`src/rtl/spell_loader_pkg.sv`:
```
// Shared types and constants for the spell boot loader.
// Includes the CRC-8 step used when SPELL_LOADER_CRC_EN is defined.
package spell_loader_pkg;

    typedef enum logic [2:0] {
        StIdle,
        StSetup,
        StCmd,
        StData,
        StHold,
        StDone
    } state_e;

    localparam logic [7:0]  SPI_READ_CMD = 8'h03;
    localparam int unsigned CMD_BITS     = 32;
    localparam int unsigned NBITS_W      = $clog2(CMD_BITS + 1);
    localparam logic [7:0]  CRC8_POLY    = 8'h07;

    // One byte of MSB-first CRC-8, no reflection.
    function automatic logic [7:0] crc8_update(input logic [7:0] crc, input logic [7:0] data);
        logic [7:0] c;
        c = crc ^ data;
        for (int i = 0; i < 8; i++) begin
            c = c[7] ? ((c << 1) ^ CRC8_POLY) : (c << 1);
        end
        return c;
    endfunction

endpackage

```
`src/rtl/spell_spi_shifter.sv`:
```
// SPI mode-0 bit engine: SCK divider plus up-to-32-bit shift.
// A go pulse is itself the first rising edge; each bit is a high half then a low half.
module spell_spi_shifter
    import spell_loader_pkg::*;
#(
    parameter int unsigned CLK_DIV = 2
) (
    input  logic                i_clk,
    input  logic                i_rst,
    input  logic                i_go,
    input  logic [NBITS_W-1:0]  i_nbits,
    input  logic [CMD_BITS-1:0] i_tx,
    input  logic                i_miso,
    output logic                o_sck,
    output logic                o_mosi,
    output logic [7:0]          o_rx,
    output logic                o_bit_done,
    output logic                o_byte_done
);

    localparam int unsigned   CW      = (CLK_DIV > 1) ? $clog2(CLK_DIV) : 1;
    localparam logic [CW-1:0] CNT_MAX = CW'(CLK_DIV - 1);

    logic                r_active;
    logic                r_sck;
    logic [CW-1:0]       r_cnt;
    logic [NBITS_W-1:0]  r_bits;
    logic [2:0]          r_bit_idx;
    logic [CMD_BITS-1:0] r_tx;
    logic [7:0]          r_rx;

    logic w_tick;
    logic w_low_end;
    logic w_cont_rise;

    assign w_tick      = r_active && (r_cnt == CNT_MAX);
    assign w_low_end   = w_tick && !r_sck;
    assign w_cont_rise = w_low_end && (r_bits != NBITS_W'(1));

    // o_bit_done: all requested bits shifted; o_byte_done: this edge samples an 8th bit.
    assign o_bit_done  = w_low_end && (r_bits == NBITS_W'(1));
    assign o_byte_done = w_cont_rise && (r_bit_idx == 3'd7);
    assign o_rx        = {r_rx[6:0], i_miso};
    assign o_sck       = r_sck;
    assign o_mosi      = r_tx[CMD_BITS-1];

    always_ff @(posedge i_clk) begin
        if (i_rst) begin
            r_active  <= 1'b0;
            r_sck     <= 1'b0;
            r_cnt     <= '0;
            r_bits    <= '0;
            r_bit_idx <= '0;
            r_tx      <= '0;
            r_rx      <= '0;
        end else if (i_go) begin
            r_active  <= 1'b1;
            r_sck     <= 1'b1;
            r_cnt     <= '0;
            r_bits    <= i_nbits;
            r_bit_idx <= 3'd1;
            r_tx      <= i_tx;
            r_rx      <= o_rx;
        end else if (!r_active) begin
            // Track the tx word while idle so its MSB is on MOSI before the first edge.
            r_tx <= i_tx;
        end else if (w_tick) begin
            r_cnt <= '0;
            if (r_sck) begin
                r_sck <= 1'b0;
                r_tx  <= r_tx << 1;
            end else if (r_bits == NBITS_W'(1)) begin
                r_active <= 1'b0;
            end else begin
                r_sck     <= 1'b1;
                r_bits    <= r_bits - NBITS_W'(1);
                r_bit_idx <= r_bit_idx + 3'd1;
                r_rx      <= o_rx;
            end
        end else begin
            r_cnt <= r_cnt + CW'(1);
        end
    end

endmodule

```
`src/rtl/spell_flash_loader.sv`:
```
// Boot loader: reads a spell image from SPI flash (READ 0x03) into program memory.
// Define SPELL_LOADER_CRC_EN to get a CRC-8 of the loaded bytes on crc_o.
module spell_flash_loader
    import spell_loader_pkg::*;
#(
    parameter int unsigned CLK_DIV = 2,
    parameter int unsigned MEM_AW  = 8
) (
    input  logic              wb_clk_i,
    input  logic              wb_rst_i,
    input  logic              start_i,
    input  logic [23:0]       base_addr_i,
    input  logic [MEM_AW:0]   len_i,
    output logic              busy_o,
    output logic              done_o,
    output logic              spell_rst_o,
    output logic              mem_we_o,
    output logic [MEM_AW-1:0] mem_addr_o,
    output logic [7:0]        mem_wdata_o,
    output logic              flash_csb_o,
    output logic              flash_clk_o,
    output logic              flash_io0_o,
    input  logic              flash_io1_i,
    output logic [7:0]        crc_o
);

    localparam int unsigned     CW      = (CLK_DIV > 1) ? $clog2(CLK_DIV) : 1;
    localparam logic [CW-1:0]   CNT_MAX = CW'(CLK_DIV - 1);
    localparam logic [MEM_AW:0] MAX_LEN = {1'b1, {MEM_AW{1'b0}}};

    state_e              r_state;
    state_e              w_state_d;
    logic [CW-1:0]       r_cnt;
    logic [23:0]         r_base;
    logic [MEM_AW:0]     r_len;
    logic [MEM_AW:0]     r_idx;
    logic                r_spell_rst;
    logic                r_mem_we;
    logic [MEM_AW-1:0]   r_mem_addr;
    logic [7:0]          r_mem_wdata;

    logic                w_start;
    logic                w_cnt_end;
    logic                w_go;
    logic [NBITS_W-1:0]  w_nbits;
    logic [CMD_BITS-1:0] w_tx;
    logic [7:0]          w_rx;
    logic                w_bit_done;
    logic                w_byte_done;

    assign w_start   = (r_state == StIdle) && start_i;
    assign w_cnt_end = (r_cnt == CNT_MAX);

    spell_spi_shifter #(
        .CLK_DIV(CLK_DIV)
    ) u_shifter (
        .i_clk      (wb_clk_i),
        .i_rst      (wb_rst_i),
        .i_go       (w_go),
        .i_nbits    (w_nbits),
        .i_tx       (w_tx),
        .i_miso     (flash_io1_i),
        .o_sck      (flash_clk_o),
        .o_mosi     (flash_io0_o),
        .o_rx       (w_rx),
        .o_bit_done (w_bit_done),
        .o_byte_done(w_byte_done)
    );

    always_ff @(posedge wb_clk_i) begin
        if (wb_rst_i) begin
            r_state <= StIdle;
        end else begin
            r_state <= w_state_d;
        end
    end

    always_comb begin
        w_state_d = r_state;
        unique case (r_state)
            StIdle:  if (start_i) w_state_d = (len_i == '0) ? StDone : StSetup;
            StSetup: if (w_cnt_end) w_state_d = StCmd;
            StCmd:   if (w_bit_done) w_state_d = StData;
            StData:  if (w_bit_done && (r_idx == r_len)) w_state_d = StHold;
            StHold:  if (w_cnt_end) w_state_d = StDone;
            StDone:  w_state_d = StIdle;
            default: w_state_d = StIdle;
        endcase
    end

    // Transfers are chained on the shifter's done strobe so SCK never pauses mid-load.
    always_comb begin
        busy_o      = 1'b0;
        done_o      = 1'b0;
        flash_csb_o = 1'b1;
        w_go        = 1'b0;
        w_nbits     = NBITS_W'(8);
        w_tx        = '0;
        unique case (r_state)
            StSetup: begin
                busy_o      = 1'b1;
                flash_csb_o = 1'b0;
                w_tx        = {SPI_READ_CMD, r_base};
                w_nbits     = NBITS_W'(CMD_BITS);
                w_go        = w_cnt_end;
            end
            StCmd: begin
                busy_o      = 1'b1;
                flash_csb_o = 1'b0;
                w_go        = w_bit_done;
            end
            StData: begin
                busy_o      = 1'b1;
                flash_csb_o = 1'b0;
                w_go        = w_bit_done && (r_idx != r_len);
            end
            StHold: begin
                busy_o      = 1'b1;
                flash_csb_o = 1'b0;
            end
            StDone:  done_o = 1'b1;
            default: ;
        endcase
    end

    always_ff @(posedge wb_clk_i) begin
        if (wb_rst_i) begin
            r_cnt       <= '0;
            r_base      <= '0;
            r_len       <= '0;
            r_idx       <= '0;
            r_spell_rst <= 1'b1;
            r_mem_we    <= 1'b0;
            r_mem_addr  <= '0;
            r_mem_wdata <= '0;
        end else begin
            r_mem_we <= 1'b0;
            if ((r_state == StSetup) || (r_state == StHold)) begin
                r_cnt <= w_cnt_end ? '0 : r_cnt + CW'(1);
            end else begin
                r_cnt <= '0;
            end
            if (w_start) begin
                r_base      <= base_addr_i;
                r_len       <= (len_i > MAX_LEN) ? MAX_LEN : len_i;
                r_idx       <= '0;
                r_spell_rst <= 1'b1;
            end
            if (w_state_d == StDone) begin
                r_spell_rst <= 1'b0;
            end
            if ((r_state == StData) && w_byte_done) begin
                r_mem_we    <= 1'b1;
                r_mem_addr  <= r_idx[MEM_AW-1:0];
                r_mem_wdata <= w_rx;
                r_idx       <= r_idx + (MEM_AW + 1)'(1);
            end
        end
    end

    assign spell_rst_o = r_spell_rst;
    assign mem_we_o    = r_mem_we;
    assign mem_addr_o  = r_mem_addr;
    assign mem_wdata_o = r_mem_wdata;

`ifdef SPELL_LOADER_CRC_EN
    logic [7:0] r_crc;

    always_ff @(posedge wb_clk_i) begin
        if (wb_rst_i) begin
            r_crc <= '0;
        end else if (w_start) begin
            r_crc <= '0;
        end else if (r_mem_we) begin
            r_crc <= crc8_update(r_crc, r_mem_wdata);
        end
    end

    assign crc_o = r_crc;
`else
    assign crc_o = 8'h00;
`endif

endmodule

```
`config.mk`:
```
export PLATFORM = asap7
export DESIGN_NAME = spell_flash_loader
export DESIGN_NICKNAME = d
export VERILOG_FILES = /design/src/rtl/spell_loader_pkg.sv /design/src/rtl/spell_spi_shifter.sv /design/src/rtl/spell_flash_loader.sv
export SDC_FILE = /design/constraint.sdc
export NUM_CORES = 1
export LEC_CHECK = 0
export BUFFER_PORTS_ARGS = -buffer_cell BUFx4_ASAP7_75t_R
export CORE_UTILIZATION = 45
export CORNER = BC
export CTS_BUF_LIST = BUFx8_ASAP7_75t_R
export DETAILED_ROUTE_END_ITERATION = 6
export PLACE_DENSITY = 0.65
export SYNTH_ARGS = -nofsm -noshare
export SYNTH_HDL_FRONTEND = slang
export SYNTH_SLANG_ARGS = --single-unit
```
`constraint.sdc`:
```
# times in ps, capacitances in fF
create_clock -name wb_clk_i -period 555 [get_ports wb_clk_i]
set_input_delay 83.25 -clock wb_clk_i [delete_from_list [all_inputs] [get_ports wb_clk_i]]
set_output_delay 83.25 -clock wb_clk_i [all_outputs]
set_load 5 [all_outputs]
```
**After elaboration in Yosys (flattened, before gate mapping)**

Index checks and enable logic that the tools add are counted.

- Output and inout port bits: 31
- Logic and storage cells: 113
- Bits of input ports: 37
- Bits in registers: 115

- Bitwise logic cells: 3
- Muxes and demuxes: 48
- Magnitude comparators: 1
- $add $sub $neg: 5
- Reductions and logical operators: 24
- Eq/ne operators: 15

Operator list:

| kind | count |
|---|---|
| $mux 32 | 4 |
| $mux 6 | 6 |
| $mux 7 | 5 |
| $mux 9 | 3 |
| $mux 26 | 1 |
| $mux 1 | 21 |
| $mux 3 | 6 |
| $pmux 3 s5 | 1 |
| $eq 3x3->1 const B | 4 |
| $add 9x1->9 const B | 1 |
| $eq 9x9->1 | 1 |
| $gt 9x9->1 const B | 1 |
| $logic_and 1x1->1 | 9 |
| $logic_not 9->1 | 1 |
| $ne 9x9->1 | 1 |
| $reduce_and 4->1 | 2 |
| $reduce_bool 2->1 | 4 |
| $eq 3x2->1 const B | 2 |
| $eq 6x1->1 const B | 1 |
| $ne 3x2->1 const B | 2 |
| $ne 6x1->1 const B | 1 |
| $sub 6x1->6 const B | 1 |
| $ne 2x1->1 const B | 2 |
| $reduce_and 2->1 | 2 |
| other kinds (11) | 14 |

**Depth between registers and ports, before layout**

Gate-level depths: netlist (run 1).

- Depth after elaboration: 8
- Gate-level depth with buffers: 9
- Depth with buffers taken out: 6

**By module**

From an unflattened synthesis (run 1), not the netlist that was laid out.

- Cell total of the unflattened synthesis: 652
- Area, all modules: 86.372 sq um

By module, submodules not included:

| module | seq. area each (sq um) | cells an instance | area each (sq um) | instances |
|---|---|---|---|---|
| spell_flash_loader | 18.662 | 347 | 45.067 | 1 |
| spell_spi_shifter | 14.872 | 305 | 41.305 | 1 |

**Worst setup path after synthesis (run 1)**

Ideal clock, no wire load.

- Path type: register -> register
- From: reg r_idx[7]
- To: reg u_shifter.r_tx[10]
- Required time: 539.9 ps
- Library setup time: 15.1 ps
- Setup slack: 340.1 ps
- Path buffers: 1
- Data arrival time: 199.8 ps
- Stages on the path, launching flop included: 8
- Period minus slack after synthesis: 214.9 ps
- Cells stage by stage: DFFHQNx1 XOR2x1 OR3x1 NOR3x1 AO31x2 BUFx6f AND4x2 OA21x2

- Cells in the longest elaborated chain, start to end: 5
- Elaborated cells between the ends (all ways): 7
- Those cells by class: eq/ne (3); mux (2); reduce/logical (2)

RTL lines:

| element | line | text |
|---|---|---|
| from (decl) | spell_flash_loader.sv:36 | `logic [MEM_AW:0] r_idx;` |
| from (signal assigned) | spell_flash_loader.sv:156 | `r_idx <= r_idx + (MEM_AW + 1)'(1);` |
| $ne 9x9->1 (*) | spell_flash_loader.sv:115 | `w_go = w_bit_done && (r_idx != r_len);` |
| $logic_and 1x1->1 (*) | spell_flash_loader.sv:115 |  |
| $pmux 1 s3 (*) | spell_flash_loader.sv:99 | `unique case (r_state)` |
| $ne 3x2->1 (no source line) | - |  |
| $reduce_and 2->1 (no source line) | - |  |
| to (signal assigned) | spell_spi_shifter.sv:62 | `r_tx <= i_tx;` |
| to (signal assigned) | spell_spi_shifter.sv:66 | `r_tx <= i_tx;` |
| to (signal assigned) | spell_spi_shifter.sv:71 | `r_tx <= r_tx << 1;` |
| to (decl) | spell_spi_shifter.sv:29 | `logic [CMD_BITS-1:0] r_tx;` |

Every way passes the cells marked *; elsewhere a longest branch is shown, timed or not.
A chain may end at the register's enable or synchronous reset.

**Worst setup path in the final report (run 1)**

- From: reg r_state[2]
- To: reg u_shifter.r_tx[8]

- Cells in the longest elaborated chain, start to end: 4
- Elaborated cells between the ends (all ways): 10
- Those cells by class: eq/ne (5); mux (4); reduce/logical (1)

RTL lines:

| element | line | text |
|---|---|---|
| from (decl) | spell_flash_loader.sv:31 | `state_e r_state;` |
| from (signal assigned) | spell_flash_loader.sv:72 | `r_state <= StIdle;` |
| from (signal assigned) | spell_flash_loader.sv:74 | `r_state <= w_state_d;` |
| $eq 3x2->1 / $eq 3x1->1 (equally long branches) | spell_flash_loader.sv:99 |  |
| $pmux 1 s3 / $mux 26 (equally long branches) | spell_flash_loader.sv:99 |  |
| $ne 3x2->1 (no source line) / $mux 32 (equally long branches) | - |  |
| $reduce_and 2->1 (no source line) / $mux 32 (equally long branches) | - |  |

Several ways; a longest one is shown, not always the timed one.

==> flow_summary.yaml, run 1 <==
critical_path:
  crit_arrival_ps: 368
  r2r-end: "u_shifter.r_tx[8]"
  critical_path_class: "reg -> reg"
  cp_max_fo: 49
  reg2reg_depth: 6
  required_ps: 593
  start_kind: "register"
  r2r_start: "r_state[2]"
  r2r_slack_ps: 225
  cp-end-kind: "register"
cts:
  cts-hold-fix-buffers: 0
  post-cts-setup-buffers: 0
  clock-sinks: 115
  numCtsBuffers: 17
  clk_latency_ps: 47
  cts_buffer_depth: 2
  cts_root_buf: "BUFx8"
  post_cts_resized: 0
  cts_tree: "built"
  clk_pin_slew_worst_paths_ps: 10
  htreeDepth: 4
detailed_routing:
  drc: 0
  drt_wl_total_um: 1530
  firstDrtPassIters: 3
  avgViaCountPerCell: 7.29
  vias: 5594
  wl_per_cell_um: 1.99
  drt_iter0_markers: 149
  postRouteAntennaNets: 0
floorplan:
  io_pins: 68
  fp.dieH_um: 15.7
  die_x_um: 15.7
  die_area_sq_um: 248
  rows: 50
  design.core.area_sq_um: 185
  start_util_pct: 45.9
placed_design:
  dp_hpwl_um: 998
  dp.cells: 738
  portBuffers: 59
  place_area_sq_um: 89.7
  place_congestion: 0.531
timing:
  setup_viol: 0
  rsz0062_at_grt: "false"
  skew_ps: 3.47
  fin_crit_ps: 330
  worstMarginPinSlew_ps: 235
  period_share_pct: 59.4
  finalHoldViolations: 0
  maxSlewViolCount: 0
  fmax_ghz: 3.03
  relSlewSlack_pct: 26.6
  setup_tns_ps: 0
layout:
  synthToLayoutAreaGrowth_pct: 10.3
  nets: 694
  stdcell_count: 767
  num-fill-cells: 944
  design_area_sq_um: 93.9
  multiInputGateArea_sq_um: 44.7
  regArea_sq_um: 33.5
  insertedDiodeCount: 0
  drive_gt1_share_pct: 36.3
global_route:
  grt_pass1_wl_um: 2520
  grt_overflow: 0
  grt_use_total_pct: 7.81
  grt_max_degree: 65
  grt_pass1_vias: 5464
synthesis:
  synthDistinctLibCells: 45
  ys_warn_count: 1
  synthArstFlopShare_pct: 0
  postSynthAreaPerCell_sq_um: 0.136
  yosysTopAreaCell: "DFFHQNx1"
  ys_seq_area_share_pct: 39.4
  synth-main-ff-cell: "DFFHQNx1"
  ys_seq_elements: 115
  synthTopCellsByArea: "DFFHQNx1 (39%), NAND2x1 (9.3%), AOI211x1 (6.8%)"
  syn_area_sq_um: 85.1
  syn_inst: 624
  synth_top_area_share_pct: 39.4
run:
  cap_violations: 0
worst_hold_path:
  hold_path_startpoint: "u_shifter.r_rx[0]"
  worstHoldPathCells: 1
  min_to: "u_shifter.r_rx[1]"
  hp-class: "reg -> reg"
pwr:
  finalPower_uw: 716
  p_leak_nw: 60.1
  p_per_area_nw_per_um2: 7630
  max-vdd-ir-drop_uv: 2030
outcome:
  outcome: "complete, no violations"
-- logic make-up after synthesis --
logic type / count (synthesis) / synth area share [%]
xor+xnor: 11 / 2.09
buf+inv: 99 / 7.97
other cells: 1 / 0.0514
flops: 115 / 39.4
simple gates: 226 / 25.5
compound gates: 172 / 25.0
-- cell type report --
class,instances,share of cell area [%]
sequential,115,35.7
clock inverter,8,0.482
inverter,45,2.16
multi-input combinational,409,47.6
timing repair buffer,61,6.60
tap,100,3.11
tie,8,0.373
clock buffer,21,3.91
-- synth_stat cells, types with 2 or more instances --
| master | instances |
|---|---|
| AND2x2 | 8 |
| AND2x4 | 3 |
| AND3x1 | 32 |
| AND4x1 | 16 |
| AND4x2 | 12 |
| AND5x1 | 3 |
| AO21x1 | 14 |
| AO22x1 | 3 |
| AOI211x1 | 33 |
| AOI21x1 | 9 |
| BUFx2 | 39 |
| BUFx3 | 4 |
| BUFx6f | 10 |
| DFFHQNx1 | 115 |
| INVx1 | 43 |
| NAND2x1 | 90 |
| NOR2x1 | 19 |
| NOR3x1 | 2 |
| OA211x2 | 47 |
| OA21x2 | 55 |
| OA33x2 | 2 |
| OAI21x1 | 3 |
| OAI22x1 | 2 |
| OR2x2 | 5 |
| OR3x1 | 22 |
| OR4x1 | 4 |
| OR5x1 | 3 |
| XNOR2x2 | 4 |
| XOR2x2 | 6 |
-- report_power, final --
group / internal [mW] / switching [mW]
Combinational: 0.0389 / 0.0403
Clock: 0.174 / 0.120
Sequential: 0.331 / 0.0119
-- flip-flops by register name (all words and copies together) (netlist names) --
name / cells
mem_addr_o: 8
mem_wdata_o: 8
mem_we_o: 1
r_base: 24
r_cnt: 1
r_idx: 9
r_len: 9
r_state: 3
spell_rst_o: 1
u_shifter.o_sck: 1
u_shifter.r_active: 1
u_shifter.r_bit_idx: 3
u_shifter.r_bits: 6
u_shifter.r_cnt: 1
u_shifter.r_rx: 7
u_shifter.r_tx: 32
-- stage by stage --
stage | setup slack [ps] | hold WS, ps | utilization (%)
floorplan | 340 | 39.1 | -
global placement | 239 | 40.3 | 48.5
detailed placement | 233 | 41.5 | 48.5
CTS | 237 | 40.5 | 50.7
global route | 216 | 42.8 | 50.7
finish | 225 | 41.1 | 50.7
-- worst max-delay path, cell delays in order (launching register included) --
cell and delay, ps:
DFFHQNx1 53, INVx3 16, OR3x1 88, OR2x6 44
AND2x4 36, AND4x2 38, OA21x2 17
-- metal layers --
layer | wire length [um] | up-vias | GRT usage (%)
M1 | - | 2244 | -
M7 | 0 | - | 0
M2 | 628 | 3040 | 17.6
M5 | 58 | 0 | 3.10
M3 | 732 | 251 | 14.9
M4 | 110 | 59 | 2.62
M6 | 0 | 0 | 0
-- cell usage in the layout (no fill, tap or decap), drive strengths merged, types with 4 or more instances in the layout --
| master | count |
|---|---|
| OR3 | 23 |
| OR2 | 6 |
| OR4 | 4 |
| XOR2 | 7 |
| OA21 | 55 |
| XNOR2 | 4 |
| TIELO | 8 |
| AOI21 | 9 |
| DFFHQN | 115 |
| AND4 | 28 |
| NOR2 | 20 |
| INV | 53 |
| AND3 | 32 |
| AOI211 | 33 |
| OA211 | 47 |
| BUF | 82 |
| AND2 | 12 |
| AO21 | 14 |
| NAND2 | 91 |
-- how the worst max path moves through the flow --
| stage | slack, ps | depth (start not counted) | startpoint | endpoint |
|---|---|---|---|---|
| 3_3_place_gp | 239 | 6 | r_state[2] | u_shifter.r_tx[8] |
| 4_1_cts | 237 | 6 | r_state[2] | u_shifter.r_tx[10] |
| 3_5_place_dp | 233 | 6 | r_state[2] | u_shifter.r_tx[8] |
| 5_1_grt | 216 | 6 | r_state[2] | u_shifter.r_tx[9] |
| 2_1_floorplan | 340 | 7 | r_idx[7] | u_shifter.r_tx[10] |
| 6_report | 225 | 6 | r_state[2] | u_shifter.r_tx[8] |
Note: power is estimated with default switching activity, not from simulation.
==> run 2, diff against run 1 <==
==> constraint.sdc (replaced) <==
# times in ps, capacitances in fF
create_clock -name wb_clk_i -period 331 [get_ports wb_clk_i]
set_input_delay 49.65 -clock wb_clk_i [delete_from_list [all_inputs] [get_ports wb_clk_i]]
set_output_delay 49.65 -clock wb_clk_i [all_outputs]
set_load 5 [all_outputs]
==> flow_summary.yaml, run 2 (synthesis results as in run 1) <==
outcome:
  outcome: "complete, no violations"
layout:
  insertedDiodeCount: 0
  largest_register_ffs: 32
  regArea_sq_um: 33.5
  final_cell_mix: "DFFHQNx1 (115), NAND2x1 (90), BUFx4 (59)"
  drive_gt1_share_pct: 36.9
  stdcell_count: 774
  top_register: "u_shifter.r_tx"
  nets: 698
  num-fill-cells: 953
  multiInputGateArea_sq_um: 44.7
  reg_top3: "u_shifter.r_tx x32, r_base x24"
  mostFrequentLayoutCell: "DFFHQNx1"
  synthToLayoutAreaGrowth_pct: 11.1
run:
  cap_violations: 0
detailed_routing:
  wl_per_cell_um: 1.95
  drt_iter0_markers: 190
  postRouteAntennaNets: 0
  drt_wl_total_um: 1510
  firstDrtPassIters: 3
  vias: 5566
  drc: 0
  avgViaCountPerCell: 7.19
cts:
  cts_buffer_depth: 2
  cts_tree: "built"
  clock-sinks: 115
  cts_root_buf: "BUFx8"
  post_cts_resized: 0
  post-cts-setup-buffers: 0
  cts-hold-fix-buffers: 0
  clk_pin_slew_worst_paths_ps: 11
  htreeDepth: 4
  clk_latency_ps: 47
  numCtsBuffers: 17
critical_path:
  cp_max_fo: 55
  r2r-end: "u_shifter.r_tx[3]"
  r2r_start: "u_shifter.r_bits[0]"
  reg2reg_depth: 7
  cp-end-kind: "register"
  crit_arrival_ps: 336
  critical_path_class: "reg -> reg"
  r2r_slack_ps: 34
  required_ps: 370
  start_kind: "register"
floorplan:
  design.core.area_sq_um: 185
  start_util_pct: 45.9
  die_area_sq_um: 248
  rows: 50
  io_pins: 68
  die_x_um: 15.7
  fp.dieH_um: 15.7
worst_hold_path:
  hold_path_startpoint: "base_addr_i[4]"
  hp-class: "in -> reg"
  min_to: "r_base[4]"
  worstHoldPathCells: 2
timing:
  postLayoutSetupSlackWorst_ps: 34.2
  finalHoldViolations: 0
  maxSlewViolCount: 0
  rsz0062_at_grt: "false"
  setup_viol: 0
  setup_tns_ps: 0
  fmax_ghz: 3.37
  worstMarginPinSlew_ps: 124
  skew_ps: 2.53
  fin_crit_ps: 297
  relSlewSlack_pct: 61.2
  period_share_pct: 89.7
global_route:
  m4_usage_pct: 3.05
  grt_use_total_pct: 7.76
  use_m3_pct: 14.6
  grt-busiest-layer: "M2"
  grt_pass1_wl_um: 2510
  grt_overflow: 0
  grt_pass1_vias: 5279
  grt_max_degree: 56
  m2_usage_pct: 17.9
pwr:
  finalPower_mw: 1.21
  max-vdd-ir-drop_uv: 3730
  p_per_area_nw_per_um2: 12800
  p_leak_nw: 60.8
placed_design:
  pre_cts_slack_ps: 58.0
  place_congestion: 0.518
  dp.cells: 742
  portBuffers: 59
  dp_hpwl_um: 994
-- run 2: changes by cell type in the layout (fill, tap and decap cells not counted), sizes merged --
cell,delta
INV,+4
BUF,+3
-- run 2: worst max-delay path by stage --
stage                        start                  to  cells past startpoint
2_1_floorplan             r_idx[7]  u_shifter.r_tx[10]                      7
3_3_place_gp   u_shifter.r_bits[0]   u_shifter.r_tx[8]                      7
3_5_place_dp   u_shifter.r_bits[0]  u_shifter.r_tx[30]                      7
4_1_cts        u_shifter.r_bits[0]  u_shifter.r_tx[29]                      7
5_1_grt        u_shifter.r_bits[0]   u_shifter.r_tx[8]                      7
6_report       u_shifter.r_bits[0]   u_shifter.r_tx[3]                      7
-- run 2: worst max-delay path, cell delays in order, from the launching register on --
cell	delay [ps]
DFFHQNx1	51
INVx1	13
AND3x1	39
NAND3x2	25
AO31x2	35
BUFx6f	25
AND4x2	43
OA21x2	17
-- run 2: power by group --
group          total [mW]  switching (mW)  internal [mW]
Clock               0.498           0.213          0.285
Sequential          0.574          0.0198          0.555
Combinational       0.133          0.0680         0.0651
-- run 2: final cells by class --
| cell class | count | area share (%) |
|---|---|---|
| sequential | 115 | 35.5 |
| tie | 8 | 0.370 |
| inverter | 45 | 2.15 |
| multi-input combinational | 409 | 47.3 |
| clock buffer | 20 | 3.70 |
| clock inverter | 12 | 0.818 |
| timing repair buffer | 65 | 7.05 |
| tap | 100 | 3.09 |
-- run 2: through the flow --
step	hold slack (ps)	utilization, %	area, sq um
after global routing	25.0	51.0	94.5
after detailed placement	41.0	48.7	90.2
after CTS	26.2	51.0	94.5
after floorplan	39.1	-	85.4
after global placement	40.5	48.7	90.2
final	27.8	51.0	94.5
-- run 2: layer usage --
metal | up-vias | wire, um
M4 | 54 | 104
M2 | 3017 | 645
M5 | 0 | 50
M7 | - | 0
M6 | 0 | 0
M1 | 2255 | -
M3 | 240 | 712
==> run 3, diff against run 2 <==
--- a/config.mk
+++ b/config.mk
@@ -5,7 +5,7 @@
 export SDC_FILE = /design/constraint.sdc
 export NUM_CORES = 1
 export LEC_CHECK = 0
-export BUFFER_PORTS_ARGS = -buffer_cell BUFx4_ASAP7_75t_R
+export BUFFER_PORTS_ARGS = -buffer_cell BUFx2_ASAP7_75t_R
 export CORE_UTILIZATION = 45
 export CORNER = BC
 export CTS_BUF_LIST = BUFx8_ASAP7_75t_R
==> flow_summary.yaml, run 3 (synthesis results as in run 1) <==
pwr:
  max-vdd-ir-drop_uv: 2600
  p_clk_share_pct: 40.0
  p_seq_share_pct: 49.2
  p_sw_share_pct: 24.6
  finalPower_mw: 1.17
  p_leak_nw: 58.7
  p_int_uw: 881
  switchingPower_uw: 288
  comb_power_share_pct: 10.9
  p_per_area_nw_per_um2: 12600
floorplan:
  die_area_sq_um: 248
  start_util_pct: 45.9
  fp.dieH_um: 15.7
  io_pins: 68
  die_x_um: 15.7
  rows: 50
  design.core.area_sq_um: 185
layout:
  top_register: "u_shifter.r_tx"
  insertedDiodeCount: 0
  stdcell_count: 774
  drive_gt1_share_pct: 36.5
  synthToLayoutAreaGrowth_pct: 8.90
  finalCoreUtilization_pct: 50.0
  mostFrequentLayoutCell: "DFFHQNx1"
  nets: 700
  final_cell_mix: "DFFHQNx1 (115), NAND2x1 (90), BUFx2 (59)"
  reg_top3: "u_shifter.r_tx x32, r_base x24"
  largest_register_ffs: 32
  design_area_sq_um: 92.6
detailed_routing:
  avgViaCountPerCell: 7.22
  wl_per_cell_um: 1.95
  vias: 5587
  drt_iter0_markers: 159
  postRouteAntennaNets: 0
  drt_wl_total_um: 1510
  firstDrtPassIters: 2
  drc: 0
cts:
  clock-sinks: 115
  clk_pin_slew_worst_paths_ps: 11
  post-cts-setup-buffers: 0
  cts_buffer_depth: 2
  cts_tree: "built"
  cts_root_buf: "BUFx8"
  clk_latency_ps: 47
  numCtsBuffers: 17
  post_cts_resized: 0
  cts-hold-fix-buffers: 0
  htreeDepth: 4
critical_path:
  worst_path_max_delay_cell: "DFFHQNx1"
  cp-end-kind: "register"
  cp_max_fo: 49
  r2r_start: "r_state[2]"
  crit_end: "u_shifter.r_tx[3]"
  cp-startpoint: "r_state[2]"
  start_kind: "register"
  r2r_slack_ps: 62
  path_delay_family: "simple AND/OR/NAND/NOR gates"
  required_ps: 369
  cpPeakStageDelay_ps: 53
  critical_path_class: "reg -> reg"
  crit_arrival_ps: 307
  crit_buf_inv: 1
  reg2reg_depth: 6
  critical_path_cell_count: 6
  crit_path_cell_trace: "INVx3 -> OR3x1 -> OR2x6 -> AND2x4 -> AND4x2 -> OA21x2"
  r2r-end: "u_shifter.r_tx[3]"
placed_design:
  place_congestion: 0.527
  dp_hpwl_um: 1030
  place_area_sq_um: 88.7
  portBuffers: 59
  pre_cts_slack_ps: 62.2
  dp.cells: 744
timing:
  worstMarginPinSlew_ps: 126
  setup_tns_ps: 0
  relSlewSlack_pct: 60.7
  whs_ps: 23.0
  rsz0062_at_grt: "false"
  skew_ps: 3.69
  period_share_pct: 81.3
  finalHoldViolations: 0
  postLayoutSetupSlackWorst_ps: 62.0
  fin_crit_ps: 269
  setup_viol: 0
  fmax_ghz: 3.72
  maxSlewViolCount: 0
global_route:
  grt_pass1_wl_um: 2490
  grt_overflow: 0
  grt_pass1_vias: 5312
  grt_max_degree: 50
  grt_use_total_pct: 7.66
worst_hold_path:
  hp-class: "in -> reg"
  hold_path_startpoint: "base_addr_i[5]"
run:
  cap_violations: 0
outcome:
  outcome: "complete, no violations"
[run 3: changes by cell type in the layout (fill, tap and decap cells not counted), sizes merged]
cell | before | now
INV | 57 | 56
BUF | 85 | 86
[run 3: power by group through the flow]
stage	Clock (mW)	Combinational [mW]	Sequential [mW]
floorplan	0	0.115	0.586
global placement	0	0.125	0.590
finish	0.467	0.127	0.575
detailed placement	0	0.126	0.590
CTS	0.474	0.127	0.575
global route	0.490	0.133	0.576
[run 3: layout make-up]
type                            count  area (sq um)
Tap cell                          100          2.92
Tie cell                            8         0.350
Inverter                           45          2.03
Timing Repair Buffer               67          5.18
Clock inverter                     11         0.598
Sequential cell                   115          33.5
Clock buffer                       19          3.32
Fill cell                         957          92.5
Multi-Input combinational cell    409          44.7
[run 3: worst min path at each step]
stage / to / slack (ps) / cells past startpoint
floorplan: u_shifter.r_rx[1] / 39 / 1
global placement: u_shifter.r_rx[1] / 40 / 1
detailed placement: u_shifter.r_rx[1] / 40 / 1
CTS: r_base[5] / 21 / 2
global route: r_base[2] / 20 / 2
finish: r_base[5] / 23 / 2
[run 3: metal layers]
metal  wire [um]  GRT usage, %  vias to the layer above
M1             -             -                     2257
M2           629          17.6                     3041
M3           713          14.4                      232
M4           107          2.68                       57
M5            56          2.89                        0
M6             0             0                        0
M7             0             0                        -
